$ cat src/rtl/tmds_encoder_multi.sv
// Multi-lane pipelined TMDS encoder: control, video, TERC4 and guard-band symbols.
// Define TMDS_TERC4_EN to enable TERC4 data-island (mode 10) and guard-band (mode 11)
// encoding; without it both modes fall back to control-symbol encoding.
module tmds_encoder_multi #(
  parameter  int unsigned NUM_CH  = 3,
  parameter  int unsigned OUT_REG = 0,
  localparam int unsigned DW      = 8,
  localparam int unsigned CW      = 2,
  localparam int unsigned AW      = 4,
  localparam int unsigned SW      = 10
) (
  input  logic                 clk,
  input  logic                 rst,
  input  logic [1:0]           mode,
  input  logic [NUM_CH*DW-1:0] data,
  input  logic [NUM_CH*CW-1:0] ctrl,
  input  logic [NUM_CH*AW-1:0] aux,
  output logic [NUM_CH*SW-1:0] tmds
);

  typedef enum logic [1:0] {
    MODE_CTRL  = 2'b00,
    MODE_VIDEO = 2'b01,
    MODE_TERC4 = 2'b10,
    MODE_GUARD = 2'b11
  } mode_e;

  function automatic logic [3:0] popcount8(input logic [DW-1:0] v);
    logic [3:0] c;
    c = '0;
    for (int k = 0; k < int'(DW); k++) c = c + 4'(v[k]);
    return c;
  endfunction

  function automatic logic [SW-1:0] ctrl_sym(input logic [CW-1:0] c);
    case (c)
      2'b00:   return 10'b1101010100;
      2'b01:   return 10'b0010101011;
      2'b10:   return 10'b0101010100;
      default: return 10'b1010101011;
    endcase
  endfunction

`ifdef TMDS_TERC4_EN
  function automatic logic [SW-1:0] terc4_sym(input logic [AW-1:0] a);
    case (a)
      4'h0:    return 10'b1010011100;
      4'h1:    return 10'b1001100011;
      4'h2:    return 10'b1011100100;
      4'h3:    return 10'b1011100010;
      4'h4:    return 10'b0101110001;
      4'h5:    return 10'b0100011110;
      4'h6:    return 10'b0110001110;
      4'h7:    return 10'b0100111100;
      4'h8:    return 10'b1011001100;
      4'h9:    return 10'b0100111001;
      4'hA:    return 10'b0110011100;
      4'hB:    return 10'b1011000110;
      4'hC:    return 10'b1010001110;
      4'hD:    return 10'b1001110001;
      4'hE:    return 10'b0101100011;
      default: return 10'b1011000011;
    endcase
  endfunction
`else
  logic unused_aux;
  assign unused_aux = ^aux;
`endif

  mode_e                mode_s1;
  logic [NUM_CH*SW-1:0] sym_bus;

  // Mode travels alongside its data so switches land on the exact symbol
  always_ff @(posedge clk or negedge rst) begin
    if (!rst) mode_s1 <= MODE_CTRL;
    else      mode_s1 <= mode_e'(mode);
  end

  for (genvar i = 0; i < int'(NUM_CH); i++) begin : g_lane
    logic [DW-1:0]       d_c;
    logic [3:0]          n1_d_c;
    logic [DW:0]         qm_c;
    logic [DW:0]         qm_s1;
    logic [CW-1:0]       ctrl_s1;
    logic [3:0]          n1_q_c;
    logic signed [4:0]   diff_c;
    logic signed [4:0]   cnt;
    logic signed [4:0]   cnt_nxt_c;
    logic [SW-1:0]       sym_c;
    logic [SW-1:0]       sym_s2;

    assign d_c    = data[i*DW +: DW];
    assign n1_d_c = popcount8(d_c);

    // Stage 1 transition minimisation: XOR or XNOR chain chosen by ones count
    always_comb begin
      logic xnor_sel;
      xnor_sel = (n1_d_c > 4'd4) || ((n1_d_c == 4'd4) && !d_c[0]);
      qm_c     = '0;
      qm_c[0]  = d_c[0];
      for (int k = 1; k < int'(DW); k++)
        qm_c[k] = xnor_sel ? ~(qm_c[k-1] ^ d_c[k]) : (qm_c[k-1] ^ d_c[k]);
      qm_c[DW] = ~xnor_sel;
    end

    // Stage 1 registers for this lane
    always_ff @(posedge clk or negedge rst) begin
      if (!rst) begin
        qm_s1   <= '0;
        ctrl_s1 <= '0;
      end else begin
        qm_s1   <= qm_c;
        ctrl_s1 <= ctrl[i*CW +: CW];
      end
    end

`ifdef TMDS_TERC4_EN
    localparam logic [SW-1:0] GUARD_SYM = ((i % 2) == 0) ? 10'b1011001100 : 10'b0100110011;
    logic [AW-1:0] aux_s1;

    // TERC4 nibble follows its symbol through stage 1
    always_ff @(posedge clk or negedge rst) begin
      if (!rst) aux_s1 <= '0;
      else      aux_s1 <= aux[i*AW +: AW];
    end
`endif

    assign n1_q_c = popcount8(qm_s1[DW-1:0]);
    // N1 - N0 = 2*N1 - 8, wraps harmlessly in 5 bits
    assign diff_c = $signed({n1_q_c, 1'b0}) - 5'sd8;

    // Stage 2 DC balancing against running disparity, or fixed-symbol modes
    always_comb begin
      sym_c     = ctrl_sym(ctrl_s1);
      cnt_nxt_c = 5'sd0;
      case (mode_s1)
        MODE_VIDEO: begin
          if ((cnt == 5'sd0) || (n1_q_c == 4'd4)) begin
            sym_c     = {~qm_s1[DW], qm_s1[DW],
                         qm_s1[DW] ? qm_s1[DW-1:0] : ~qm_s1[DW-1:0]};
            cnt_nxt_c = qm_s1[DW] ? (cnt + diff_c) : (cnt - diff_c);
          end else if ((!cnt[4] && (n1_q_c > 4'd4)) || (cnt[4] && (n1_q_c < 4'd4))) begin
            sym_c     = {1'b1, qm_s1[DW], ~qm_s1[DW-1:0]};
            cnt_nxt_c = cnt - diff_c + (qm_s1[DW] ? 5'sd2 : 5'sd0);
          end else begin
            sym_c     = {1'b0, qm_s1[DW], qm_s1[DW-1:0]};
            cnt_nxt_c = cnt + diff_c - (qm_s1[DW] ? 5'sd0 : 5'sd2);
          end
        end
`ifdef TMDS_TERC4_EN
        MODE_TERC4: sym_c = terc4_sym(aux_s1);
        MODE_GUARD: sym_c = GUARD_SYM;
`endif
        default: sym_c = ctrl_sym(ctrl_s1);
      endcase
    end

    // Stage 2 registers: symbol and running disparity
    always_ff @(posedge clk or negedge rst) begin
      if (!rst) begin
        sym_s2 <= '0;
        cnt    <= 5'sd0;
      end else begin
        sym_s2 <= sym_c;
        cnt    <= cnt_nxt_c;
      end
    end

    assign sym_bus[i*SW +: SW] = sym_s2;
  end

  if (OUT_REG != 0) begin : g_oreg
    // Optional retiming register toward the serialisers
    always_ff @(posedge clk or negedge rst) begin
      if (!rst) tmds <= '0;
      else      tmds <= sym_bus;
    end
  end else begin : g_no_oreg
    assign tmds = sym_bus;
  end

endmodule

$ cat config.mk
export PLATFORM = ihp-sg13g2
export DESIGN_NAME = tmds_encoder_multi
export DESIGN_NICKNAME = d
export VERILOG_FILES = /design/src/rtl/tmds_encoder_multi.sv
export SDC_FILE = /design/constraint.sdc
export NUM_CORES = 1
export LEC_CHECK = 0
export BUFFER_PORTS_ARGS = -buffer_cell sg13g2_buf_2
export CELL_PAD_IN_SITES_DETAIL_PLACEMENT = 0
export CELL_PAD_IN_SITES_GLOBAL_PLACEMENT = 1
export CORE_MARGIN = 25
export CORE_UTILIZATION = 48
export CTS_BUF_LIST = sg13g2_buf_16
export DETAILED_ROUTE_END_ITERATION = 10
export GPL_ROUTABILITY_DRIVEN = 1
export PLACE_DENSITY = 0.82
export SETUP_SLACK_MARGIN = 0.5
export SYNTH_ARGS = -nofsm -noshare
export SYNTH_HDL_FRONTEND = slang
export SYNTH_SLANG_ARGS = --single-unit
$ cat constraint.sdc
create_clock -name clk -period 2.5 [get_ports clk]
set_input_delay 0.25 -clock clk [delete_from_list [all_inputs] [get_ports clk]]
set_output_delay 0.25 -clock clk [all_outputs]
set_load 0.03 [all_outputs]
==> out/results.ini, run 1 <==
[timing]
finalCriticalPeriod_ns = 2.10
skew_ns = 0.00457
slew_viol_final = 0
rsz0062_at_grt = true
fin_tns_setup_ns = 0
hold_violations = 0
drv_fanout = 1
fin_crit_sh = 0.842
max_freq_mhz = 475
max-slew-margin-rel = 0.843
tightest_slew_ns = 0.393
setup_viol = 0

[global_route]
grt_pass1_vias = 6312
grt-ovfl-total = 0
grt_max_degree = 17
antenna_found_initial = 0
grt.total_usage = 0.0710
grt_pass1_wl_um = 38300

[yosys]
synth_top_area_share = 0.306
yosys_warnings = 1
synth_commonest_cells = 98 x xnor2_1, 83 x o21ai_1, 77 x dfrbpq_1, 75 x nor2_1, 71 x nand2_1
synth_compound_area_frac = 0.180
synthTopCellsByArea = dfrbpq_1 31%, xnor2_1 12%, o21ai_1 6.1%
synthMuxAreaShare = 0.0311
synth_xor_area_frac = 0.152
syn-num-nets = 951
synth_area_mm2 = 0.0123
yosysMostFrequentCell = xnor2_1
synth_comb_area_leader = simple AND/OR/NAND/NOR gates
synth_top_cell_by_area = dfrbpq_1
postSynthCellCount = 905
ys_types = 34
ys_seq_area_frac = 0.306
synth.avg_cell_area_um2 = 13.6
synthSimpleGateAreaFrac = 0.241
synth_top_flop_cell = dfrbpq_1
ys_seq_elements = 77

[placement]
dpl.cell_count = 952
routabilityCongestion = 0.512
hpwl_um = 18000
port_buffers = 63

[layout]
final_core_util = 0.590
diodes = 0
areaGrowthSynthToFinish_pct = 18.3
stdcell_count = 1074
drive_above_1_share = 0.169
final_nets = 1119

[routing]
firstDrtPassIters = 4
drt-initial-drc-count = 466
drt-total-wl_um = 24700
drtAntennaViolNets = 0
drc = 0
dr_total_vias = 6660
viasPerCell = 6.20
avgRoutedWirePerCell_um = 23.0

[floorplanning]
dieArea_mm2 = 0.0442
die_y_um = 210
die_x_um = 210
num_io_pins = 76
nWellTaps = 0
rows = 41
core_area_mm2 = 0.0247
start_util = 0.499

[clock_tree]
root_buffer = buf_16
clk_latency_ns = 0.21
cts.htree.levels = 4
cts.sinks = 77
clockBufferDepth = 2
clkTransAtPathRegs_ns = 0.02
cts_tree = built
cts_buffers = 17

[job]
cap_violations = 0

[worst_setup_path]
crit_required_ns = 2.59
worstSetupPathType = flop to flop
cp-end-kind = flop
crit_arrival_ns = 2.19
r2r_cells = 15
path_max_fanout = 4
startpoint_type = flop

[outcome]
violations = max-fanout violations
outcome = finished, violations left

[worst_hold_path]
hold_path_depth = 1
hp-class = input pin to flop

==> logic make-up (layout without fill, tap and decap cells) <==
group / Yosys count / after routing
and+or+nand+nor: 332 / 332
xor gates and xnor gates: 129 / 129
AOI/OAI and AO/OA: 216 / 216
buffers and inverters: 130 / 299
DFF: 77 / 77
muxes: 21 / 21
==> state kept, by name (all words and copies together), names as in the netlist <==
register	cells
mode_s1	2
g_lane.qm_s1	27
g_lane.cnt	12
g_lane.sym_s2	30
g_lane.ctrl_s1	6
==> layout make-up <==
cell class | instances | area [µm²]
clock buffer | 17 | 771
multi-input combinational | 698 | 7610
inverter | 40 | 218
timing repair buffer | 239 | 2160
fill | 1345 | 10100
clock inverter | 3 | 16.3
sequential | 77 | 3790
==> path summary, 6_finish.rpt <==
check,start,end,slack [ns]
worst max-delay path,g_lane[2].qm_s1[3],g_lane[2].cnt[4],0.40
worst min-delay path,mode[1],mode_s1[1],0.13
worst max register to register,g_lane[2].qm_s1[3],g_lane[2].cnt[4],0.40
worst min register to register,g_lane[0].ctrl_s1[1],g_lane[0].sym_s2[9],0.35
max in group asynchronous,rst,g_lane[1].qm_s1[2],1.50
min in group asynchronous,rst,g_lane[2].sym_s2[4],0.30
==> critical path, stage by stage (launching register included) <==
cell      delay [ns]
dfrbpq_2        0.19
xnor2_1         0.11
xnor2_1         0.11
buf_2           0.12
buf_1           0.08
mux2_1          0.16
a221oi_1        0.13
xor2_1          0.19
buf_2           0.12
a221oi_1        0.20
buf_2           0.14
nor4_2          0.03
a221oi_1        0.13
xnor2_1         0.13
o21ai_1         0.07
a21oi_1         0.06
==> metrics by stage <==
stage	worst slack, ns	cell area [µm²]	hold slack, ns
2_1_floorplan	0.471	12300	0.282
3_3_place_gp	0.236	12600	0.341
3_5_place_dp	0.197	12600	0.341
4_1_cts	0.472	14100	0.106
5_1_grt	0.271	14600	0.0733
6_report	0.395	14600	0.126
==> layer usage <==
layer | wire, µm | vias up | global-route usage | share of wire
Metal4 | 1140 | 2 | 0.000782 | 0.046
Metal2 | 13500 | 2978 | 0.185 | 0.55
Metal3 | 10100 | 193 | 0.107 | 0.41
Metal1 | - | 3487 | - | -
Metal5 | 14 | - | 0 | 0.00057
==> layout by cell type, fill, tap and decap left out, types with 11 or more instances in the layout <==
master / count
a21o_1: 16
a21oi_1: 52
a221oi_1: 24
a22oi_1: 28
and2_1: 19
buf_1: 127
buf_16: 18
buf_2: 95
buf_8: 11
dfrbpq_1: 66
dfrbpq_2: 11
inv_1: 43
mux2_1: 18
nand2_1: 70
nand2b_1: 22
nand3_1: 35
nor2_1: 68
nor3_1: 11
o21ai_1: 83
or2_1: 22
xnor2_1: 98
xor2_1: 31
==> what timing repair did <==
action	4_1_cts	5_1_grt
setup buffers	67	35
hold buffers	0	0
gates resized for setup	49	44
endpoints found under the setup margin	37	41
hold endpoints to repair	0	0
pin swaps	39	51
Power of run 1 is not shown: default switching activity piles up to over one toggle a cycle in this logic, so the estimate is an artifact.
==> run 2: changes to the inputs <==
--- a/config.mk
+++ b/config.mk
@@ -5,15 +5,16 @@
 export SDC_FILE = /design/constraint.sdc
 export NUM_CORES = 1
 export LEC_CHECK = 0
+export ABC_AREA = 1
 export BUFFER_PORTS_ARGS = -buffer_cell sg13g2_buf_2
 export CELL_PAD_IN_SITES_DETAIL_PLACEMENT = 0
 export CELL_PAD_IN_SITES_GLOBAL_PLACEMENT = 1
 export CORE_MARGIN = 25
-export CORE_UTILIZATION = 48
+export CORE_UTILIZATION = 45
 export CTS_BUF_LIST = sg13g2_buf_16
 export DETAILED_ROUTE_END_ITERATION = 10
 export GPL_ROUTABILITY_DRIVEN = 1
-export PLACE_DENSITY = 0.82
+export PLACE_DENSITY = 0.8
 export SETUP_SLACK_MARGIN = 0.5
 export SYNTH_ARGS = -nofsm -noshare
 export SYNTH_HDL_FRONTEND = slang
==> constraint.sdc (replaced) <==
create_clock -name clk -period 2 [get_ports clk]
set_input_delay 0.2 -clock clk [delete_from_list [all_inputs] [get_ports clk]]
set_output_delay 0.2 -clock clk [all_outputs]
set_load 0.03 [all_outputs]
==> run 2 against run 1 <==
The flow finishes with violations (max-fanout violations, negative setup slack). Clock skew increased by 0.020 ns. Design area down 12%. Fmax is 2.9% lower. Hold slack got worse by 0.055 ns. Sequential share of layout area rose by 3.4 points. Via count shrank 19%. Global-route usage is 0.18 points lower. Synthesized cell count shrank 21%. Worst setup slack got worse by 0.56 ns. Clock-buffer cell count is the same. Largest cell class unchanged.
==> out/results.ini, run 2 <==
[timing]
worst_slack_ns = -0.167
max-slew-margin-rel = 0.873
hold_violations = 0
fin_crit_sh = 1.08
holdWs_ns = 0.0711
rsz0062_at_grt = true
skew_ns = 0.0241
max_freq_mhz = 462
setup_viol = 29
tightest_slew_ns = 0.319
finalCriticalPeriod_ns = 2.17
drv_fanout = 1
slew_viol_final = 0

[layout]
fillers = 1077
diodes = 0
regArea_mm2 = 0.00378
drive_above_1_share = 0.242
final_nets = 1019
areaGrowthSynthToFinish_pct = 35.4
layout_common_cells = 172 x buf_1, 105 x inv_1, 88 x nand2_1
multiInputGateArea_mm2 = 0.00539
top_regs = g_lane.sym_s2 x30, g_lane.qm_s1 x27, g_lane.cnt x12
largest_reg_flops = 30
final_common_cell = buf_1
regMostFlops = g_lane.sym_s2

[routing]
drc = 0
drt-total-wl_um = 20100
avgRoutedWirePerCell_um = 20.4
drt-initial-drc-count = 303
viasPerCell = 5.47
firstDrtPassIters = 4
drtAntennaViolNets = 0
dr_total_vias = 5397

[floorplanning]
core_area_mm2 = 0.0208
nWellTaps = 0
dieArea_mm2 = 0.0381
rows = 38
start_util = 0.458
die_y_um = 195
die_x_um = 195
num_io_pins = 76

[worst_setup_path]
timing.rr.end = g_lane[0].cnt[4]
crit_arrival_ns = 2.24
r2r_cells = 20
crit_start = g_lane[0].qm_s1[0]
path_max_fanout = 4
cp-end-kind = flop
worstSetupPathType = flop to flop
crit_required_ns = 2.07
rrSetupSlack_ns = -0.17
startpoint_type = flop
reg2reg_from = g_lane[0].qm_s1[0]

[yosys]
synth.avg_cell_area_um2 = 13.4
synth_commonest_cells = 125 x nand2_1, 97 x inv_1, 79 x xnor2_1, 77 x dfrbpq_1, 67 x a21oi_1
synth_top_cell_by_area = dfrbpq_1
ys_seq_elements = 77
yosysMostFrequentCell = nand2_1
ys_seq_area_frac = 0.397
syn-num-nets = 757
synth_top_area_share = 0.397
synth_top_flop_cell = dfrbpq_1
yosys_warnings = 1
synthTopCellsByArea = dfrbpq_1 40%, xnor2_1 12%, nand2_1 9.5%
postSynthCellCount = 711
synth_area_mm2 = 0.00950
ys_types = 28

[clock_tree]
root_buffer = buf_16
cts_buffers = 17
clockBufferDepth = 2
clk_latency_ns = 0.22
cts.sinks = 77
clkTransAtPathRegs_ns = 0.02
cts.htree.levels = 4
cts_tree = built

[worst_hold_path]
hold_path_depth = 1
min_from = mode[1]
hold_path_end = mode_s1[1]
hp-class = input pin to flop

[job]
cap_violations = 0

[placement]
port_buffers = 63
routabilityCongestion = 0.506
hpwl_um = 14600

[global_route]
grt.total_usage = 0.0692
grt_pass1_vias = 5107
grt-ovfl-total = 0
antenna_found_initial = 0
grt_pass1_wl_um = 31500
grt_max_degree = 17

[outcome]
outcome = finished, violations left
violations = max-fanout violations, negative setup slack

[run 2: kinds of logic (layout without fill, tap and decap cells)]
logic type,count (synthesis),after routing,synth area share
AND/OR/NAND/NOR,328,328,0.288
XOR/XNOR,96,96,0.147
flip-flops,77,77,0.397
buffers and inverters,111,386,0.0695
AO/OA/AOI/OAI,99,99,0.0991
[run 2: worst max path at each step]
stage / to / cells past startpoint
4_1_cts: g_lane[0].cnt[4] / 17
6_report: g_lane[0].cnt[4] / 20
3_3_place_gp: g_lane[0].sym_s2[1] / 19
3_5_place_dp: g_lane[0].sym_s2[0] / 20
2_1_floorplan: g_lane[1].sym_s2[1] / 22
5_1_grt: g_lane[0].cnt[3] / 21
[run 2: critical path: stages, from the launching register on]
cell	delay, ns
dfrbpq_2	0.20
nand2b_1	0.08
nand3_1	0.10
nand2_2	0.06
xnor2_1	0.12
xor2_1	0.15
nand2_2	0.09
nand3_1	0.08
nand3_1	0.19
nand2_2	0.08
nand3_1	0.15
buf_1	0.10
buf_1	0.06
inv_1	0.04
a21oi_2	0.04
xnor2_1	0.13
nor2_2	0.08
nand2b_1	0.07
a21oi_1	0.09
nor2_2	0.05
a21oi_2	0.07
[run 2: final cells by class]
type,count,share of cell area
clock inverters,15,0.00635
repair buffers,252,0.175
multi-input cells,523,0.419
clock buffers,17,0.0600
flip-flops and latches,77,0.294
inverters,102,0.0454
[run 2: per-layer routing]
| layer | vias to the layer above | global-route usage | part of all wire | wire [µm] |
|---|---|---|---|---|
| Metal5 | - | 0 | 0.0021 | 42 |
| Metal4 | 3 | 0.00526 | 0.068 | 1360 |
| Metal3 | 219 | 0.0937 | 0.36 | 7260 |
| Metal2 | 2342 | 0.189 | 0.57 | 11500 |
| Metal1 | 2833 | - | - | - |
[run 2: timing repair]
item	4_1_cts	5_1_grt
hold buffers	0	0
pin swaps	63	55
setup buffers	81	22
endpoints found under the setup margin	54	55
hold endpoints to repair	0	0
resized for setup	54	35
[run 2: stage by stage]
stage	instance area, µm²	setup TNS, ns	setup slack, ns	util	instances
6_report	12900	-2.03	-0.167	0.620	986
5_1_grt	12900	-8.84	-0.335	0.620	986
4_1_cts	12600	-1.11	-0.0845	0.605	964
3_5_place_dp	10700	-1.73	-0.0886	0.517	851
3_3_place_gp	10700	-0.218	-0.0256	0.517	851
2_1_floorplan	9600	0	0.164	-	711
Power of run 2 is left out for the same reason.
==> run 3: changes to the inputs <==
--- a/config.mk
+++ b/config.mk
@@ -7,6 +7,7 @@
 export LEC_CHECK = 0
 export ABC_AREA = 1
 export BUFFER_PORTS_ARGS = -buffer_cell sg13g2_buf_2
+export CAP_MARGIN = 0
 export CELL_PAD_IN_SITES_DETAIL_PLACEMENT = 0
 export CELL_PAD_IN_SITES_GLOBAL_PLACEMENT = 1
 export CORE_MARGIN = 25
@@ -15,7 +16,6 @@
 export DETAILED_ROUTE_END_ITERATION = 10
 export GPL_ROUTABILITY_DRIVEN = 1
 export PLACE_DENSITY = 0.8
-export SETUP_SLACK_MARGIN = 0.5
 export SYNTH_ARGS = -nofsm -noshare
 export SYNTH_HDL_FRONTEND = slang
 export SYNTH_SLANG_ARGS = --single-unit
==> run 3 against run 2 <==
The flow still finishes with violations (max-fanout violations, negative setup slack). Global-route usage shrank 0.30 points. Clock-buffer cell count is the same. Hold slack worse by 0.0022 ns. Worst setup slack worse by 0.029 ns. Design area fell by 5.5%. Flip-flop and latch count unchanged. Clock skew down 0.0089 ns. Register-to-register slack worse by 0.03 ns. Sequential share of layout area increased by 1.7 points. Core utilization is 3.4 points lower.
==> out/results.ini, run 3 (same netlist as run 2, synthesis figures left out) <==
[routing]
firstDrtPassIters = 4
dr_wl_metal3_um = 6630
drtAntennaViolNets = 0
viasPerCell = 5.42
route.metal4.wl_um = 675
drt-initial-drc-count = 351
metal2_length_um = 11700
drt-total-wl_um = 19000
avgRoutedWirePerCell_um = 20.4
drc = 0
dr_total_vias = 5032

[clock_tree]
cts.sinks = 77
cts.htree.levels = 4
cts_tree = built
clk_latency_ns = 0.22
cts_buffers = 17
root_buffer = buf_16
clkTransAtPathRegs_ns = 0.02
clockBufferDepth = 2

[floorplanning]
nWellTaps = 0
die_y_um = 195
num_io_pins = 76
rows = 38
core_area_mm2 = 0.0208
dieArea_mm2 = 0.0381
start_util = 0.458
die_x_um = 195

[job]
cap_violations = 0

[worst_hold_path]
hp-class = input pin to flop
hold_path_end = mode_s1[0]
hold_path_depth = 1
min_from = mode[0]

[layout]
final_common_cell = buf_1
final_nets = 973
diodes = 0
top_regs = g_lane.sym_s2 x30, g_lane.qm_s1 x27, g_lane.cnt x12
areaGrowthSynthToFinish_pct = 28.0
stdcell_count = 928
largest_reg_flops = 30
drive_above_1_share = 0.228
regMostFlops = g_lane.sym_s2
final_core_util = 0.586
layout_common_cells = 125 x buf_1, 102 x nand2_1, 96 x inv_1

[timing]
drv_fanout = 1
setup_viol = 37
tightest_slew_ns = 0.410
rsz0062_at_grt = true
fin_tns_setup_ns = -3.64
finalCriticalPeriod_ns = 2.20
max-slew-margin-rel = 0.837
holdWs_ns = 0.0690
max_freq_mhz = 455
hold_violations = 0
worst_slack_ns = -0.196
fin_crit_sh = 1.10
slew_viol_final = 0
skew_ns = 0.0152

[worst_setup_path]
path_max_fanout = 8
cp-end-kind = flop
timing.rr.end = g_lane[0].sym_s2[4]
crit_start = g_lane[0].qm_s1[1]
rrSetupSlack_ns = -0.20
reg2reg_from = g_lane[0].qm_s1[1]
worstSetupPathType = flop to flop
crit_arrival_ns = 2.29
startpoint_type = flop
r2r_cells = 21
crit_required_ns = 2.09

[placement]
port_buffers = 63
hpwl_um = 15100
dpl.cell_count = 869
routabilityCongestion = 0.518

[global_route]
antenna_found_initial = 0
grt-ovfl-total = 0
grt_pass1_vias = 4738
grt_pass1_wl_um = 29800
grt_max_degree = 17
grt.total_usage = 0.0662

[outcome]
violations = max-fanout violations, negative setup slack
outcome = finished, violations left

[run 3: cell count changes in the layout (fill, tap and decap cells not counted), moves of 5 or more]
cell and delta:
nor2b_1 +5, buf_16 -5, buf_1 -47, nor2b_2 -5, inv_1 -9, nand2_2 -14, a21oi_1 +7, nand2_1 +14
buf_2 +8, a21oi_2 -7
[run 3: per-stage QoR]
stage / cell area, µm² / worst slack (ns)
global placement: 10800 / -0.0209
finish: 12200 / -0.196
CTS: 11900 / -0.109
global route: 12200 / -0.394
detailed placement: 10800 / -0.139
floorplan: 9500 / 0.125
[run 3: how the worst max path moves through the flow]
stage | to | slack [ns] | depth (start not counted)
after detailed placement | g_lane[2].cnt[4] | -0.14 | 21
after floorplan | g_lane[2].cnt[2] | 0.13 | 21
after global routing | g_lane[2].cnt[3] | -0.39 | 20
after CTS | g_lane[0].cnt[4] | -0.11 | 19
final | g_lane[0].sym_s2[4] | -0.20 | 21
after global placement | g_lane[2].cnt[4] | -0.02 | 23
[run 3: cell type report]
type,count,area (µm²)
Multi-Input combinational cell,523,5300
Fill cell,1126,8590
Inverter,102,572
Clock buffer,17,771
Timing Repair Buffer,206,1720
Clock inverter,3,16.3
Sequential cell,77,3780
[run 3: critical path: stages (launching register included)]
cell	delay [ns]
dfrbpq_2	0.21
inv_2	0.03
nand2b_1	0.04
nand3_1	0.11
nand2_2	0.07
xnor2_1	0.13
xor2_1	0.15
nand2_2	0.08
nand3_1	0.06
nand2_1	0.09
nor2_2	0.10
buf_1	0.10
nand3b_1	0.11
nand2_2	0.06
nand3_1	0.14
nand2_2	0.08
buf_4	0.10
nor2_2	0.04
nor2_2	0.10
buf_8	0.11
xnor2_1	0.09
a21oi_1	0.08
[run 3: what timing repair did]
| action | CTS | global route |
|---|---|---|
| setup buffers | 21 | 21 |
| endpoints found under the setup margin | 36 | 39 |
| cloned | 0 | 0 |
| resized for setup | 39 | 40 |
| pin swaps | 40 | 39 |
| hold buffers | 0 | 0 |
[run 3: per-layer routing]
| metal | up-vias | global-route usage | share of wire |
|---|---|---|---|
| Metal5 | - | 0 | 0 |
| Metal4 | 0 | 0.000801 | 0.036 |
| Metal3 | 146 | 0.0858 | 0.35 |
| Metal2 | 2163 | 0.190 | 0.62 |
| Metal1 | 2723 | - | - |
Power of run 3 is left out for the same reason.
